## src/rtl/spi_slave_bridge.sv

```systemverilog
`default_nettype none
// ============================================================================
// Module   : spi_slave_bridge - SPI slave (any mode/width), oversampled in clk.
//            Optional partial-word abort pulse (frame_err) via SPI_FRAME_ERR_EN.
// Revision : 1.0
// ============================================================================
module spi_slave_bridge #(
    parameter int unsigned DATA_W      = 8,
    parameter bit          CPOL        = 1'b0,
    parameter bit          CPHA        = 1'b0,
    parameter int unsigned SYNC_STAGES = 2
) (
    input  logic              clk,
    input  logic              rst_n,
    input  logic              sclk,
    input  logic              cs_n,
    input  logic              mosi,
    output logic              miso,
    output logic              byte_sync,
    output logic [DATA_W-1:0] data_in,
    input  logic [DATA_W-1:0] data_out
`ifdef SPI_FRAME_ERR_EN
    ,
    output logic              frame_err
`endif
);
    localparam int unsigned        c_cnt_w = $clog2(DATA_W);
    localparam logic [c_cnt_w-1:0] c_last  = c_cnt_w'(DATA_W - 1);

    logic [SYNC_STAGES-1:0] sclk_sync_q, sclk_sync_d;
    logic [SYNC_STAGES-1:0] cs_sync_q, cs_sync_d;
    logic [SYNC_STAGES-1:0] mosi_sync_q, mosi_sync_d;
    logic [SYNC_STAGES-1:0] vld_q, vld_d;
    logic                   armed_q, armed_d;
    logic                   sclk_prev_q, sclk_prev_d;
    logic                   cs_prev_q, cs_prev_d;
    logic [DATA_W-1:0]      rx_q, rx_d;
    logic [DATA_W-1:0]      tx_q, tx_d;
    logic [c_cnt_w-1:0]     bit_cnt_q, bit_cnt_d;
    logic [DATA_W-1:0]      data_in_q, data_in_d;
    logic                   done_q, done_d;
    logic                   byte_sync_q, byte_sync_d;
    logic                   miso_q, miso_d;
`ifdef SPI_FRAME_ERR_EN
    logic                   frame_err_q, frame_err_d;
`endif

    logic sclk_s, cs_s, mosi_s;
    logic leading, trailing, sample_edge, shift_edge, cs_rise, cs_fall;

    always_comb begin
        sclk_s      = sclk_sync_q[SYNC_STAGES-1];
        cs_s        = cs_sync_q[SYNC_STAGES-1];
        mosi_s      = mosi_sync_q[SYNC_STAGES-1];
        leading     = (sclk_prev_q == CPOL) && (sclk_s != CPOL);
        trailing    = (sclk_prev_q != CPOL) && (sclk_s == CPOL);
        sample_edge = armed_q && !cs_s && (CPHA ? trailing : leading);
        shift_edge  = armed_q && !cs_s && (CPHA ? leading : trailing);
        cs_rise     = !cs_prev_q && cs_s;
        cs_fall     = cs_prev_q && !cs_s;

        sclk_sync_d = {sclk_sync_q[SYNC_STAGES-2:0], sclk};
        cs_sync_d   = {cs_sync_q[SYNC_STAGES-2:0], cs_n};
        mosi_sync_d = {mosi_sync_q[SYNC_STAGES-2:0], mosi};
        vld_d       = {vld_q[SYNC_STAGES-2:0], 1'b1};
        // Only a cs_n seen high after reset (through a filled synchroniser)
        // arms the slave, so a frame interrupted by reset is never resumed.
        armed_d     = armed_q | (vld_q[SYNC_STAGES-1] & cs_s);
        sclk_prev_d = sclk_s;
        cs_prev_d   = cs_s;
        rx_d        = rx_q;
        tx_d        = tx_q;
        bit_cnt_d   = bit_cnt_q;
        data_in_d   = data_in_q;
        done_d      = 1'b0;
        byte_sync_d = done_q;

        if (cs_rise) begin
            bit_cnt_d = '0;
            rx_d      = '0;
        end else if (cs_fall && armed_q) begin
            bit_cnt_d = '0;
            rx_d      = '0;
            if (!CPHA) tx_d = data_out;
        end else if (sample_edge) begin
            rx_d = {rx_q[DATA_W-2:0], mosi_s};
            if (bit_cnt_q == c_last) begin
                data_in_d = rx_d;
                bit_cnt_d = '0;
                done_d    = 1'b1;
                if (!CPHA) tx_d = data_out;
            end else begin
                bit_cnt_d = bit_cnt_q + c_cnt_w'(1);
            end
        end else if (shift_edge) begin
            // CPHA=1 loads the word on its first shift edge; CPHA=0 already
            // holds the MSB on the line and must not shift it away.
            if (CPHA && (bit_cnt_q == '0)) tx_d = data_out;
            else if (CPHA || (bit_cnt_q != '0)) tx_d = {tx_q[DATA_W-2:0], 1'b0};
        end

        miso_d = !cs_s & tx_d[DATA_W-1];
`ifdef SPI_FRAME_ERR_EN
        frame_err_d = cs_rise && (bit_cnt_q != '0);
`endif
    end

    always_ff @(posedge clk or negedge rst_n) begin
        if (!rst_n) begin
            sclk_sync_q <= {SYNC_STAGES{CPOL}};
            cs_sync_q   <= {SYNC_STAGES{1'b1}};
            mosi_sync_q <= '0;
            vld_q       <= '0;
            armed_q     <= 1'b0;
            sclk_prev_q <= CPOL;
            cs_prev_q   <= 1'b1;
            rx_q        <= '0;
            tx_q        <= '0;
            bit_cnt_q   <= '0;
            data_in_q   <= '0;
            done_q      <= 1'b0;
            byte_sync_q <= 1'b0;
            miso_q      <= 1'b0;
        end else begin
            sclk_sync_q <= sclk_sync_d;
            cs_sync_q   <= cs_sync_d;
            mosi_sync_q <= mosi_sync_d;
            vld_q       <= vld_d;
            armed_q     <= armed_d;
            sclk_prev_q <= sclk_prev_d;
            cs_prev_q   <= cs_prev_d;
            rx_q        <= rx_d;
            tx_q        <= tx_d;
            bit_cnt_q   <= bit_cnt_d;
            data_in_q   <= data_in_d;
            done_q      <= done_d;
            byte_sync_q <= byte_sync_d;
            miso_q      <= miso_d;
        end
    end

`ifdef SPI_FRAME_ERR_EN
    always_ff @(posedge clk or negedge rst_n) begin
        if (!rst_n) frame_err_q <= 1'b0;
        else        frame_err_q <= frame_err_d;
    end
    assign frame_err = frame_err_q;
`endif

    assign miso      = miso_q;
    assign byte_sync = byte_sync_q;
    assign data_in   = data_in_q;

endmodule
`default_nettype wire

```

## config.mk

```make
export PLATFORM = asap7
export DESIGN_NAME = spi_slave_bridge
export DESIGN_NICKNAME = d
export VERILOG_FILES = /design/src/rtl/spi_slave_bridge.sv
export SDC_FILE = /design/constraint.sdc
export NUM_CORES = 1
export LEC_CHECK = 0
export ABC_AREA = 1
export BUFFER_PORTS_ARGS = -buffer_cell BUFx2_ASAP7_75t_R
export CAP_MARGIN = 20
export CORE_ASPECT_RATIO = 1.5
export CORE_MARGIN = 1
export CORE_UTILIZATION = 30
export CORNER = TC
export DETAILED_ROUTE_END_ITERATION = 8
export PLACE_DENSITY = 0.52
export REMOVE_ABC_BUFFERS = 1
export SYNTH_ARGS = -nofsm -noshare
export SYNTH_HDL_FRONTEND = slang
export SYNTH_SLANG_ARGS = --single-unit
export TNS_END_PERCENT = 50
```

## constraint.sdc

```tcl
# times in ps, capacitances in fF
create_clock -name clk -period 710 [get_ports clk]
set_input_delay 71 -clock clk [delete_from_list [all_inputs] [get_ports clk]]
set_output_delay 71 -clock clk [all_outputs]
set_load 0.5 [all_outputs]
```

Word-level counts from Yosys, hierarchy flattened. Cells that the tools add are included. Widths: inputs -> output; s select.

Add/subtract/negate cells: 1. Equal/unequal tests: 2. Multiplexer cells: 17. Bitwise gates (word level): 7. Reductions and logical operators: 16.

Operator list (count): $mux 8 (6); $mux 7 (3); $mux 3 (4); $reduce_bool 3->1 (4); $logic_and 1x1->1 (8); $reduce_and 4->1 (2); $mux 1 (4); $not 1->1 (4); $add 3x1->3 const B (1); $eq 3x3->1 const B (1); $ne 3x1->1 const B (1); $and 1x1->1 (2); $logic_not 1->1 (2); $or 1x1->1 (1).

Register bits: 40. Bits of input ports: 13. Output and inout bits: 10. Word-level logic and storage cells: 58.

Depth between registers and ports, before layout. Gate-level depths: netlist (run 1).

Word-level depth: 8. Depth in mapped cells: 8. Depth with buffers taken out: 8.

Least setup slack after synthesis (run 1). OpenSTA, ideal clock, no wires.

Kind: flip-flop to flip-flop. Start point: register cs_sync_q[1]. End point: register tx_q[0]. Library setup time: 27.6 ps. Data arrival time: 226.0 ps. Data required time: 682.4 ps. Setup slack: 456.3 ps. Cell stages (with the launch flop): 8. Buffers on the path: 0. Period minus slack after synthesis: 253.7 ps. Cells stage by stage: DFFASRHQNx1 -> NAND2x2 -> NOR2x2 -> INVx2 -> NAND2x1 -> NOR2x2 -> NOR2x1 -> OAI21x1.

Longest elaborated chain between the ends: 5. Elaborated cells between the ends (all ways): 14. Those cells by class: eq/ne (1); mux (2); bitwise (1); reduce/logical (10).

Ends and longest elaborated chain: start: declaration (RTL line 31) `logic [SYNC_STAGES-1:0] cs_sync_q, cs_sync_d;`; start signal: assignment (RTL line 111) `cs_sync_q <= {SYNC_STAGES{1'b1}};`; start signal: assignment (RTL line 126) `cs_sync_q <= cs_sync_d;`; $logic_not 1->1 (RTL line 57, 58, 60); $logic_and 1x1->1 (on tied branches) (RTL line 57, 58, 60); $logic_and 1x1->1 (on tied branches) (RTL line 57, 58, 81); $ne 3x1->1 (no source line) (tied with other cells); $reduce_and 4->1 (no source line) / $mux 8 (equally long branches); end signal: assignment (RTL line 133) `tx_q <= tx_d;`; end: declaration (RTL line 38) `logic [DATA_W-1:0] tx_q, tx_d;`.

Several ways; a longest one is shown, not always the timed one. A chain may end at the register's enable or synchronous reset.

Final worst setup path (run 1).
Start point: register cs_sync_q[1]. End point: register data_in_q[2], in the netlist data_in[2].

Longest elaborated chain between the ends: 5. Elaborated cells between the ends (all ways): 9. Those cells by class: bitwise (2); reduce/logical (7).

Ends and longest elaborated chain: $logic_not 1->1 (RTL line 57, 60); $logic_and 1x1->1 (RTL line 60) `cs_fall = cs_prev_q && !cs_s;`; $logic_and 1x1->1 (RTL line 81) `end else if (cs_fall && armed_q) begin`; $not 1->1 (no source line); $reduce_and 4->1 (no source line) (*); end signal: assignment (RTL line 135) `data_in_q <= data_in_d;`; end: declaration (RTL line 40) `logic [DATA_W-1:0] data_in_q, data_in_d;`.

Every way passes the cells marked *; elsewhere a longest branch is shown, timed or not.

==> results_tabular.tex, run 1 <==
\begin{tabular}{lr}
\hline
Metric & Value \\
\hline
\multicolumn{2}{l}{\textbf{Drt}} \\
DRC violations left & 0 \\
Drt total wl & about 400 um \\
DRT iter0 DRCs & 39 \\
Total routed wire length on the M2 layer & between 150 and 200 um \\
TritonRoute pass-1 iters & 3 \\
Sum of M4 wire segment lengths after detailed routing & about 18 um \\
Per-cell via count in the routed design & between 4 and 5 \\
Routed M3 length & $\sim$210 um \\
Post-detailed-route count of antenna-violating nets & 0 \\
Average wire per standard cell & $\sim$1.2 um \\
Total number of vias & 1551 \\
Uppermost routed layer & M5 \\
\multicolumn{2}{l}{\textbf{Yosys}} \\
Number of distinct library cell variants in the gate-level netlist after synthesis & 20 \\
Cell count after synthesis & around 170 \\
Count of warnings emitted by yosys & 1 \\
Synthesized cell area & 27.3 sq um \\
Average instance area after synthesis & between 0.15 and 0.2 sq um \\
Sequential fraction of the synthesis area & 55.6\% \\
Yosys reg bits & 40 \\
\multicolumn{2}{l}{\textbf{Setup path}} \\
Critical-path cell with the highest stage delay & AND3x1\_ASAP7\_75t\_R \\
Classification of the worst setup path & register to register \\
Reg-to-reg slack, setup & approximately 410 ps \\
Logic depth of the worst register-to-register path & 5 \\
Maximum fanout along the worst path & 17 \\
Startpoint class of the critical path & register \\
Req. time, crit path & 749 ps \\
Critical path launch point & cs\_sync\_q[1] \\
CP max stage delay & roughly 85 ps \\
Endpoint of the worst setup timing path & data\_in[2] \\
Critical path, cell by cell & INVx3 > NOR2x1 > NAND2x1 > AND3x1 > OA21x2 \\
RR Endpoint & data\_in[2] \\
CP Data Arrival Time & 336 ps \\
Reg2Reg Launch Point & cs\_sync\_q[1] \\
Crit path capture type & register \\
\multicolumn{2}{l}{\textbf{GRT}} \\
Via count of the first global-routing pass & about 1500 \\
Maximum number of pins on one net before global-route repair & 41 \\
Residual overflow from global routing & 0 \\
Wire length of the first global-routing pass & 681 um \\
Total GRT Usage & $\sim$4.1\% \\
\multicolumn{2}{l}{\textbf{Final layout}} \\
Diodes inserted & 0 \\
Share of layout cells above drive strength 1 & 24.2\% \\
Fin area & roughly 33 sq um \\
Number of fill cells in the layout & about 500 \\
Layout-stage area growth over the synthesis result & 22.5\% \\
Final net count & around 250 \\
\multicolumn{2}{l}{\textbf{Clocking}} \\
Hold-fix buffers at CTS & 0 \\
TritonCTS clock tree & built \\
CTS Sinks & 40 \\
Total clock buffers created by CTS & 5 \\
Number of H-tree levels & 2 \\
Clock Path Buffers & 2 \\
Root buf cell & BUFx4\_ASAP7\_75t\_R \\
Buffers inserted during post-CTS setup optimization & 0 \\
Clock transition at the registers of the reported paths & 23 ps \\
Worst-skew pair later-pin latency & between 50 and 60 ps \\
Number of gates resized after cts & 0 \\
\multicolumn{2}{l}{\textbf{Pwr}} \\
Leakage component of the power & roughly 20 nW \\
Peak supply drop & $\sim$820 uV \\
Overall power consumption & 0.000114 W \\
Total power density per cell area & 3420 nW/um\^{}2 \\
\multicolumn{2}{l}{\textbf{Timing}} \\
FMAX & approximately 3400 MHz \\
Pin slew with the least headroom to its limit & approximately 180 ps \\
RSZ-0062 raised after global routing & no \\
Number of setup violations in the final report & 0 \\
Part of the cycle the worst path needs & between 40\% and 50\% \\
Final worst clock skew & approximately 3.7 ps \\
Worst slew margin relative to its limit & 43.3\% \\
Final setup TNS & 0 ps \\
Number of hold-slack violations in the final timing report & 0 \\
Final worst path period need & 296 ps \\
Worst path setup slack after routing & a little over 400 ps \\
Max-slew violation count & 0 \\
\multicolumn{2}{l}{\textbf{Die}} \\
Cell Rows & 42 \\
Die Y-Extent & between 10 and 15 um \\
Die Area & between 100 and 150 sq um \\
Number of top-level design ports & 23 \\
Floorplan die width & between 9 and 10 um \\
Placeable core region & roughly 88 sq um \\
Initial Util & a little under a third \\
\multicolumn{2}{l}{\textbf{Placement}} \\
Number of buffers added on ports & 22 \\
Area post-placement & around 33 sq um \\
HPWL after DPL & 288 um \\
Worst setup slack before clock tree synthesis & about 420 ps \\
Final weighted congestion in routability-driven placement & between 0.4 and 0.5 \\
\multicolumn{2}{l}{\textbf{Hold path}} \\
Worst min path class & input pin to register \\
Source of the worst hold timing path & mosi \\
\multicolumn{2}{l}{\textbf{Run}} \\
Maxcap violations & 0 \\
\multicolumn{2}{l}{\textbf{Status}} \\
Result of the run & finished clean \\
\hline
\end{tabular}
critical path, delay by kind of cell, from the launching register on:
| kind | cells | cell delay (ps) |
|---|---|---|
| DFF | 1 | 85 |
| buffers and inverters | 1 | 20 |
| AOI/OAI and AO/OA | 1 | 44 |
| and+or+nand+nor | 3 | 126 |
through the flow:
stage	hold WS (ps)	util (%)	instances
finish	12.8	38.1	324
CTS	10.7	38.1	324
floorplan	44.3	-	210
detailed placement	47.0	37.3	316
global placement	46.7	37.3	316
global route	7.80	38.1	324
Yosys cell counts:
cell type / number / area share (%)
OA21x2_ASAP7_75t_R: 10 / 3.7
OAI21x1_ASAP7_75t_R: 11 / 4.7
DFFASRHQNx1_ASAP7_75t_R: 40 / 56
AOI21x1_ASAP7_75t_R: 3 / 1.3
TIEHIx1_ASAP7_75t_R: 1 / 0.16
NOR3x1_ASAP7_75t_R: 1 / 0.59
AND2x2_ASAP7_75t_R: 3 / 0.96
OAI22x1_ASAP7_75t_R: 7 / 3.7
BUFx6f_ASAP7_75t_R: 1 / 0.54
INVx1_ASAP7_75t_R: 30 / 4.8
NAND2x1_ASAP7_75t_R: 21 / 6.7
NOR2x2_ASAP7_75t_R: 4 / 2.1
AND3x1_ASAP7_75t_R: 2 / 0.64
XOR2x2_ASAP7_75t_R: 1 / 0.59
NAND2x2_ASAP7_75t_R: 5 / 2.7
BUFx12f_ASAP7_75t_R: 1 / 0.96
INVx2_ASAP7_75t_R: 3 / 0.64
NAND3x1_ASAP7_75t_R: 2 / 1.2
NOR2x1_ASAP7_75t_R: 24 / 7.7
INVx3_ASAP7_75t_R: 2 / 0.54
logic make-up after synthesis:
kind of cell,share of synthesized area (%)
AND/OR/NAND/NOR,22.6
other,0.161
buffers and inverters,7.49
XOR/XNOR,0.589
flip-flops,55.6
AO/OA/AOI/OAI,13.5
layer usage:
layer | track usage, % | vias up
M7 | 0 | -
M6 | 0 | 0
M5 | 2.36 | 0
M4 | 1.41 | 21
M3 | 8.57 | 44
M2 | 7.94 | 873
M1 | - | 613
how the worst min path moves through the flow:
stage	end	slack, ps	cells past startpoint
floorplan	cs_prev_q	44	0
global placement	sclk_sync_q[1]	47	1
detailed placement	cs_sync_q[1]	47	1
CTS	cs_sync_q[0]	11	1
global route	mosi_sync_q[0]	8	1
finish	mosi_sync_q[0]	13	1
where the power goes:
| part | switching, W | internal, W | total [W] |
|---|---|---|---|
| clock network | 0.0000228 | 0.0000145 | 0.0000374 |
| registers | 0.00000388 | 0.0000505 | 0.0000544 |
| logic | 0.0000144 | 0.00000790 | 0.0000223 |
| total | 0.0000411 | 0.0000729 | 0.000114 |
layout by cell type (no fill, tap or decap):
cell type,count
TIEHIx1_ASAP7_75t_R,41
DFFASRHQNx1_ASAP7_75t_R,40
INVx1_ASAP7_75t_R,30
NOR2x1_ASAP7_75t_R,24
BUFx2_ASAP7_75t_R,22
NAND2x1_ASAP7_75t_R,21
OAI21x1_ASAP7_75t_R,11
OA21x2_ASAP7_75t_R,10
OAI22x1_ASAP7_75t_R,7
INVx3_ASAP7_75t_R,5
NAND2x2_ASAP7_75t_R,5
BUFx4_ASAP7_75t_R,5
NOR2x2_ASAP7_75t_R,4
AND2x2_ASAP7_75t_R,3
INVx2_ASAP7_75t_R,3
AOI21x1_ASAP7_75t_R,3
AND3x1_ASAP7_75t_R,2
NAND3x1_ASAP7_75t_R,2
XOR2x2_ASAP7_75t_R,1
NOR3x1_ASAP7_75t_R,1
state kept, by name (all words and copies together) (netlist names), 2 cells and up:
register and flops:
mosi_sync_q 2, cs_sync_q 2, vld_q 2, rx_q 7
sclk_sync_q 2, bit_cnt_q 3, data_in 8, tx_q 8
area by class of cell:
| cell class | instances | area, sq um | share of cell area, % |
|---|---|---|---|
| tie | 41 | 1.79 | 5.37 |
| clock inverter | 3 | 0.219 | 0.655 |
| multi-input combinational | 94 | 10.0 | 30.0 |
| timing repair buffer | 22 | 1.60 | 4.81 |
| clock buffer | 5 | 0.510 | 1.53 |
| inverter | 35 | 1.63 | 4.89 |
| sequential | 40 | 15.2 | 45.4 |
| tap | 84 | 2.45 | 7.34 |
No activity file was read; power rests on OpenSTA's default activity.
==> inputs of run 2 (changes only) <==
- ABC_AREA: 1 -> 0
- PLACE_DENSITY: 0.52 -> 0.53
- clock period: 710 -> 279 ps (I/O delays scaled with it)
==> run 2 against run 1 <==
  * Hold slack got worse by 7.9 ps
  * Clock power increased to 2.7 times the previous value
  * Core utilization increased by 1.9 points
  * Sequential power increased by 150%
  * Synthesized cell count decreased by 19%
  * Worst setup slack got worse by 400 ps
  * Final cell count decreased by 3.7%
  * Maximum frequency increased by 11%
  * Non-clock buffer count increased by 25
  * Combinational power increased by 77%
  * Largest cell class unchanged
  * Largest power group unchanged
==> results_tabular.tex, run 2 <==
\begin{tabular}{lr}
\hline
Metric & Value \\
\hline
\multicolumn{2}{l}{\textbf{Drt}} \\
Per-cell via count in the routed design & 5.02 (+4.8\%) \\
Total number of vias & 1565 (+0.90\%) \\
Average wire per standard cell & 1.25 um (+1.5\%) \\
DRT iter0 DRCs & 22 (-44\%) \\
Post-detailed-route count of antenna-violating nets & 0 (unchanged) \\
Sum of M4 wire segment lengths after detailed routing & 24 um (+33\%) \\
Drt total wl & 390 um (-2.3\%) \\
Routed M3 length & 203 um (-2.4\%) \\
TritonRoute pass-1 iters & 2 (-1) \\
Total routed wire length on the M2 layer & 139 um (-8.6\%) \\
DRC violations left & 0 (unchanged) \\
\multicolumn{2}{l}{\textbf{Timing}} \\
Final Hold Slack & 4.87 ps (-7.89 ps) \\
Worst slew margin relative to its limit & 57.4\% (+14 points) \\
RSZ-0062 raised after global routing & no \\
Final worst path period need & 268 ps (-28.8 ps) \\
Part of the cycle the worst path needs & 95.9\% (+54 points) \\
Pin slew with the least headroom to its limit & 136 ps (-45.4 ps) \\
Max-slew violation count & 0 (unchanged) \\
Number of hold-slack violations in the final timing report & 0 (unchanged) \\
Final worst clock skew & 2.79 ps (-0.939 ps) \\
FMAX & 3740 MHz (+11\%) \\
Number of setup violations in the final report & 0 (unchanged) \\
\multicolumn{2}{l}{\textbf{Yosys}} \\
Fraction of synthesized cell area taken by the top area cell type & 61.0\% (+5.3 points) \\
Sequential fraction of the synthesis area & 61.0\% (+5.3 points) \\
Proportion of synthesized flip-flops having asynchronous set or reset & 100\% (unchanged) \\
Dominant synthesized flop cell & DFFASRHQNx1\_ASAP7\_75t\_R \\
Count of warnings emitted by yosys & 1 (unchanged) \\
Number of distinct library cell variants in the gate-level netlist after synthesis & 26 (+30\%) \\
Cell types with the largest area share after synthesis & DFFASRHQNx1\_ASAP7\_75t\_R, AOI221x1\_ASAP7\_75t\_R, INVx1\_ASAP7\_75t\_R \\
Cell count after synthesis & 140 (-19\%) \\
Synth area leader & DFFASRHQNx1\_ASAP7\_75t\_R \\
Leading cell types by count after synthesis & DFFASRHQNx1\_ASAP7\_75t\_R, INVx1\_ASAP7\_75t\_R, NAND2x1\_ASAP7\_75t\_R, OA21x2\_ASAP7\_75t\_R, OAI22x1\_ASAP7\_75t\_R \\
Yosys reg bits & 40 (unchanged) \\
Average instance area after synthesis & 0.178 sq um (+12\%) \\
Synthesized cell area & 24.9 sq um (-8.7\%) \\
Top-count cell post-synth & DFFASRHQNx1\_ASAP7\_75t\_R \\
\multicolumn{2}{l}{\textbf{Setup path}} \\
Critical path buffers and inverters & 0 (-1) \\
Critical-path cell with the highest stage delay & DFFASRHQNx1\_ASAP7\_75t\_R \\
Req. time, crit path & 328 ps (-421 ps) \\
CP Data Arrival Time & 317 ps (-19 ps) \\
Maximum fanout along the worst path & 13 (-4) \\
Cell family contributing the most delay on the critical path & compound AO/OA/AOI/OAI gates \\
Crit path capture type & register \\
CP max stage delay & 74 ps (-12 ps) \\
Critical path, cell by cell & AND3x1 > OR5x1 > AO32x2 > AOI221x1 > AOI21x1 \\
Classification of the worst setup path & register to register \\
Startpoint class of the critical path & register \\
\multicolumn{2}{l}{\textbf{Final layout}} \\
Final net count & 242 (-4.0\%) \\
Fin area & 32.7 sq um (-1.9\%) \\
Layout-stage area growth over the synthesis result & 31.7\% \\
Multi-input logic area & 7.64 sq um (-24\%) \\
Number of fill cells in the layout & 430 (-12\%) \\
Diodes inserted & 0 (unchanged) \\
FF+latch area & 15.2 sq um (unchanged) \\
Most used cells in the layout excluding fill and tap cells & TIEHIx1\_ASAP7\_75t\_R, DFFASRHQNx1\_ASAP7\_75t\_R, BUFx2\_ASAP7\_75t\_R \\
Final Util & 40.0\% (+1.9 points) \\
Leading cell type in the layout, fill and taps excluded & TIEHIx1\_ASAP7\_75t\_R \\
Share of layout cells above drive strength 1 & 31.3\% (+7.1 points) \\
\multicolumn{2}{l}{\textbf{Clocking}} \\
Total clock buffers created by CTS & 5 (unchanged) \\
Number of gates resized after cts & 0 (unchanged) \\
Worst-skew pair later-pin latency & 55 ps (-2 ps) \\
Number of H-tree levels & 2 (unchanged) \\
Clock Path Buffers & 2 (unchanged) \\
Buffers inserted during post-CTS setup optimization & 0 (unchanged) \\
Root buf cell & BUFx4\_ASAP7\_75t\_R \\
Clock transition at the registers of the reported paths & 22 ps (-2 ps) \\
TritonCTS clock tree & built \\
CTS Sinks & 40 (unchanged) \\
\multicolumn{2}{l}{\textbf{Die}} \\
Placeable core region & 81.9 sq um (-6.5\%) \\
Cell Rows & 41 (-2.4\%) \\
Number of top-level design ports & 23 (unchanged) \\
Initial Util & 30.4\% (-0.75 points) \\
Die Area & 124 sq um (-7.2\%) \\
Floorplan die width & 9.43 um (-3.5\%) \\
Die Y-Extent & 13.2 um (-3.8\%) \\
\multicolumn{2}{l}{\textbf{Pwr}} \\
Leakage component of the power & 20.4 nW (+2.6\%) \\
Net load switching power & 0.0000819 W (+99\%) \\
Peak supply drop & 2850 uV (+250\%) \\
Switching share of power & 29.7\% (-6.3 points) \\
Share of total power in combinational logic & 14.4\% (-5.1 points) \\
Clock share of power & 37.1\% (+4.3 points) \\
Sequential Power Share & 48.6\% (+0.9 points) \\
Internal Dissipation & 0.000194 W (+170\%) \\
Total power density per cell area & 8410 nW/um\^{}2 (+150\%) \\
\multicolumn{2}{l}{\textbf{GRT}} \\
Residual overflow from global routing & 0 (unchanged) \\
Via count of the first global-routing pass & 1526 (+0.33\%) \\
Wire length of the first global-routing pass & 660 um (-3.1\%) \\
Maximum number of pins on one net before global-route repair & 31 (-24\%) \\
Total GRT Usage & 4.24\% (+0.11 points) \\
\multicolumn{2}{l}{\textbf{Run}} \\
Maxcap violations & 0 (unchanged) \\
\multicolumn{2}{l}{\textbf{Hold path}} \\
Worst min path class & input pin to register \\
\multicolumn{2}{l}{\textbf{Placement}} \\
Number of buffers added on ports & 22 (unchanged) \\
HPWL after DPL & 287 um (-0.35\%) \\
Area post-placement & 30.8 sq um (-5.6\%) \\
Final weighted congestion in routability-driven placement & 0.507 (+2.8\%) \\
\multicolumn{2}{l}{\textbf{Status}} \\
Result of the run & finished clean \\
\hline
\end{tabular}
## run 2: changes by cell type in the layout (fill, tap and decap cells not counted), sizes merged, moves of 2 or more
cell,delta
OAI21,-7
AND2,-2
AOI221,+6
AOI21,+3
BUF,+28
INV,-9
OA211,+2
NAND2,-15
AND5,+2
OR3,+5
NOR2,-26
## run 2: worst register-to-register path: stages, from the launching register on
cell and delay (ps):
DFFASRHQNx1_ASAP7_75t_R 74, AND3x1_ASAP7_75t_R 26, OR5x1_ASAP7_75t_R 53, AO32x2_ASAP7_75t_R 65, AOI221x1_ASAP7_75t_R 31, AOI21x1_ASAP7_75t_R 13
## run 2: worst paths after layout
kind                           startpoint  slack [ps]        endpoint  cells after the start
hold reg to reg            mosi_sync_q[0]          46  mosi_sync_q[1]                      1
max in group asynchronous           rst_n         184  mosi_sync_q[1]                      3
setup reg to reg             bit_cnt_q[1]          11         tx_q[1]                      5
min in group asynchronous           rst_n           7            miso                      2
hold / removal                       sclk           5  sclk_sync_q[0]                      3
setup / recovery             bit_cnt_q[1]          11         tx_q[1]                      5
## run 2: repair_timing
item,CTS,global route
endpoints found under the setup margin,0,0
hold buffers,15,0
endpoints found under the hold margin,37,0
## run 2: metal layers
| layer | vias to the layer above | share of wire (%) | track usage (%) |
|---|---|---|---|
| M7 | - | 0 | 0 |
| M6 | 0 | 0 | 0 |
| M5 | 0 | 5.6 | 2.47 |
| M4 | 17 | 6.2 | 1.84 |
| M3 | 50 | 52 | 8.71 |
| M2 | 894 | 36 | 7.77 |
| M1 | 604 | - | - |
## run 2: logic make-up after synthesis
kind of cell / share of synthesized area, %
other: 0.176
flip-flops: 61.0
AO/OA/AOI/OAI: 19.9
buffers and inverters: 8.15
AND/OR/NAND/NOR: 10.8
## run 2: per-stage QoR
stage	setup slack [ps]	total power [W]	setup TNS [ps]	cells
global placement	8.63	0.000174	0	289
detailed placement	10.3	0.000174	0	289
global route	0.783	0.000287	0	312
CTS	12.1	0.000280	0	312
finish	11.4	0.000275	0	312
floorplan	-1.18	0.000162	-7.09	175
## run 2: area by class of cell
cell class | instances | share of cell area, %
Multi-Input combinational cell | 65 | 23.3
Timing Repair Buffer | 47 | 11.1
Sequential cell | 40 | 46.3
Inverter | 29 | 3.96
Tie cell | 41 | 5.48
Clock buffer | 8 | 2.54
Tap cell | 82 | 7.30
## run 2: power by group through the flow
stage	clock [W]	combinational (W)	sequential, W
after floorplan	0	0.0000245	0.000137
after global placement	0	0.0000360	0.000137
after detailed placement	0	0.0000364	0.000137
after CTS	0.000106	0.0000399	0.000134
after global routing	0.000111	0.0000425	0.000134
final	0.000102	0.0000395	0.000134
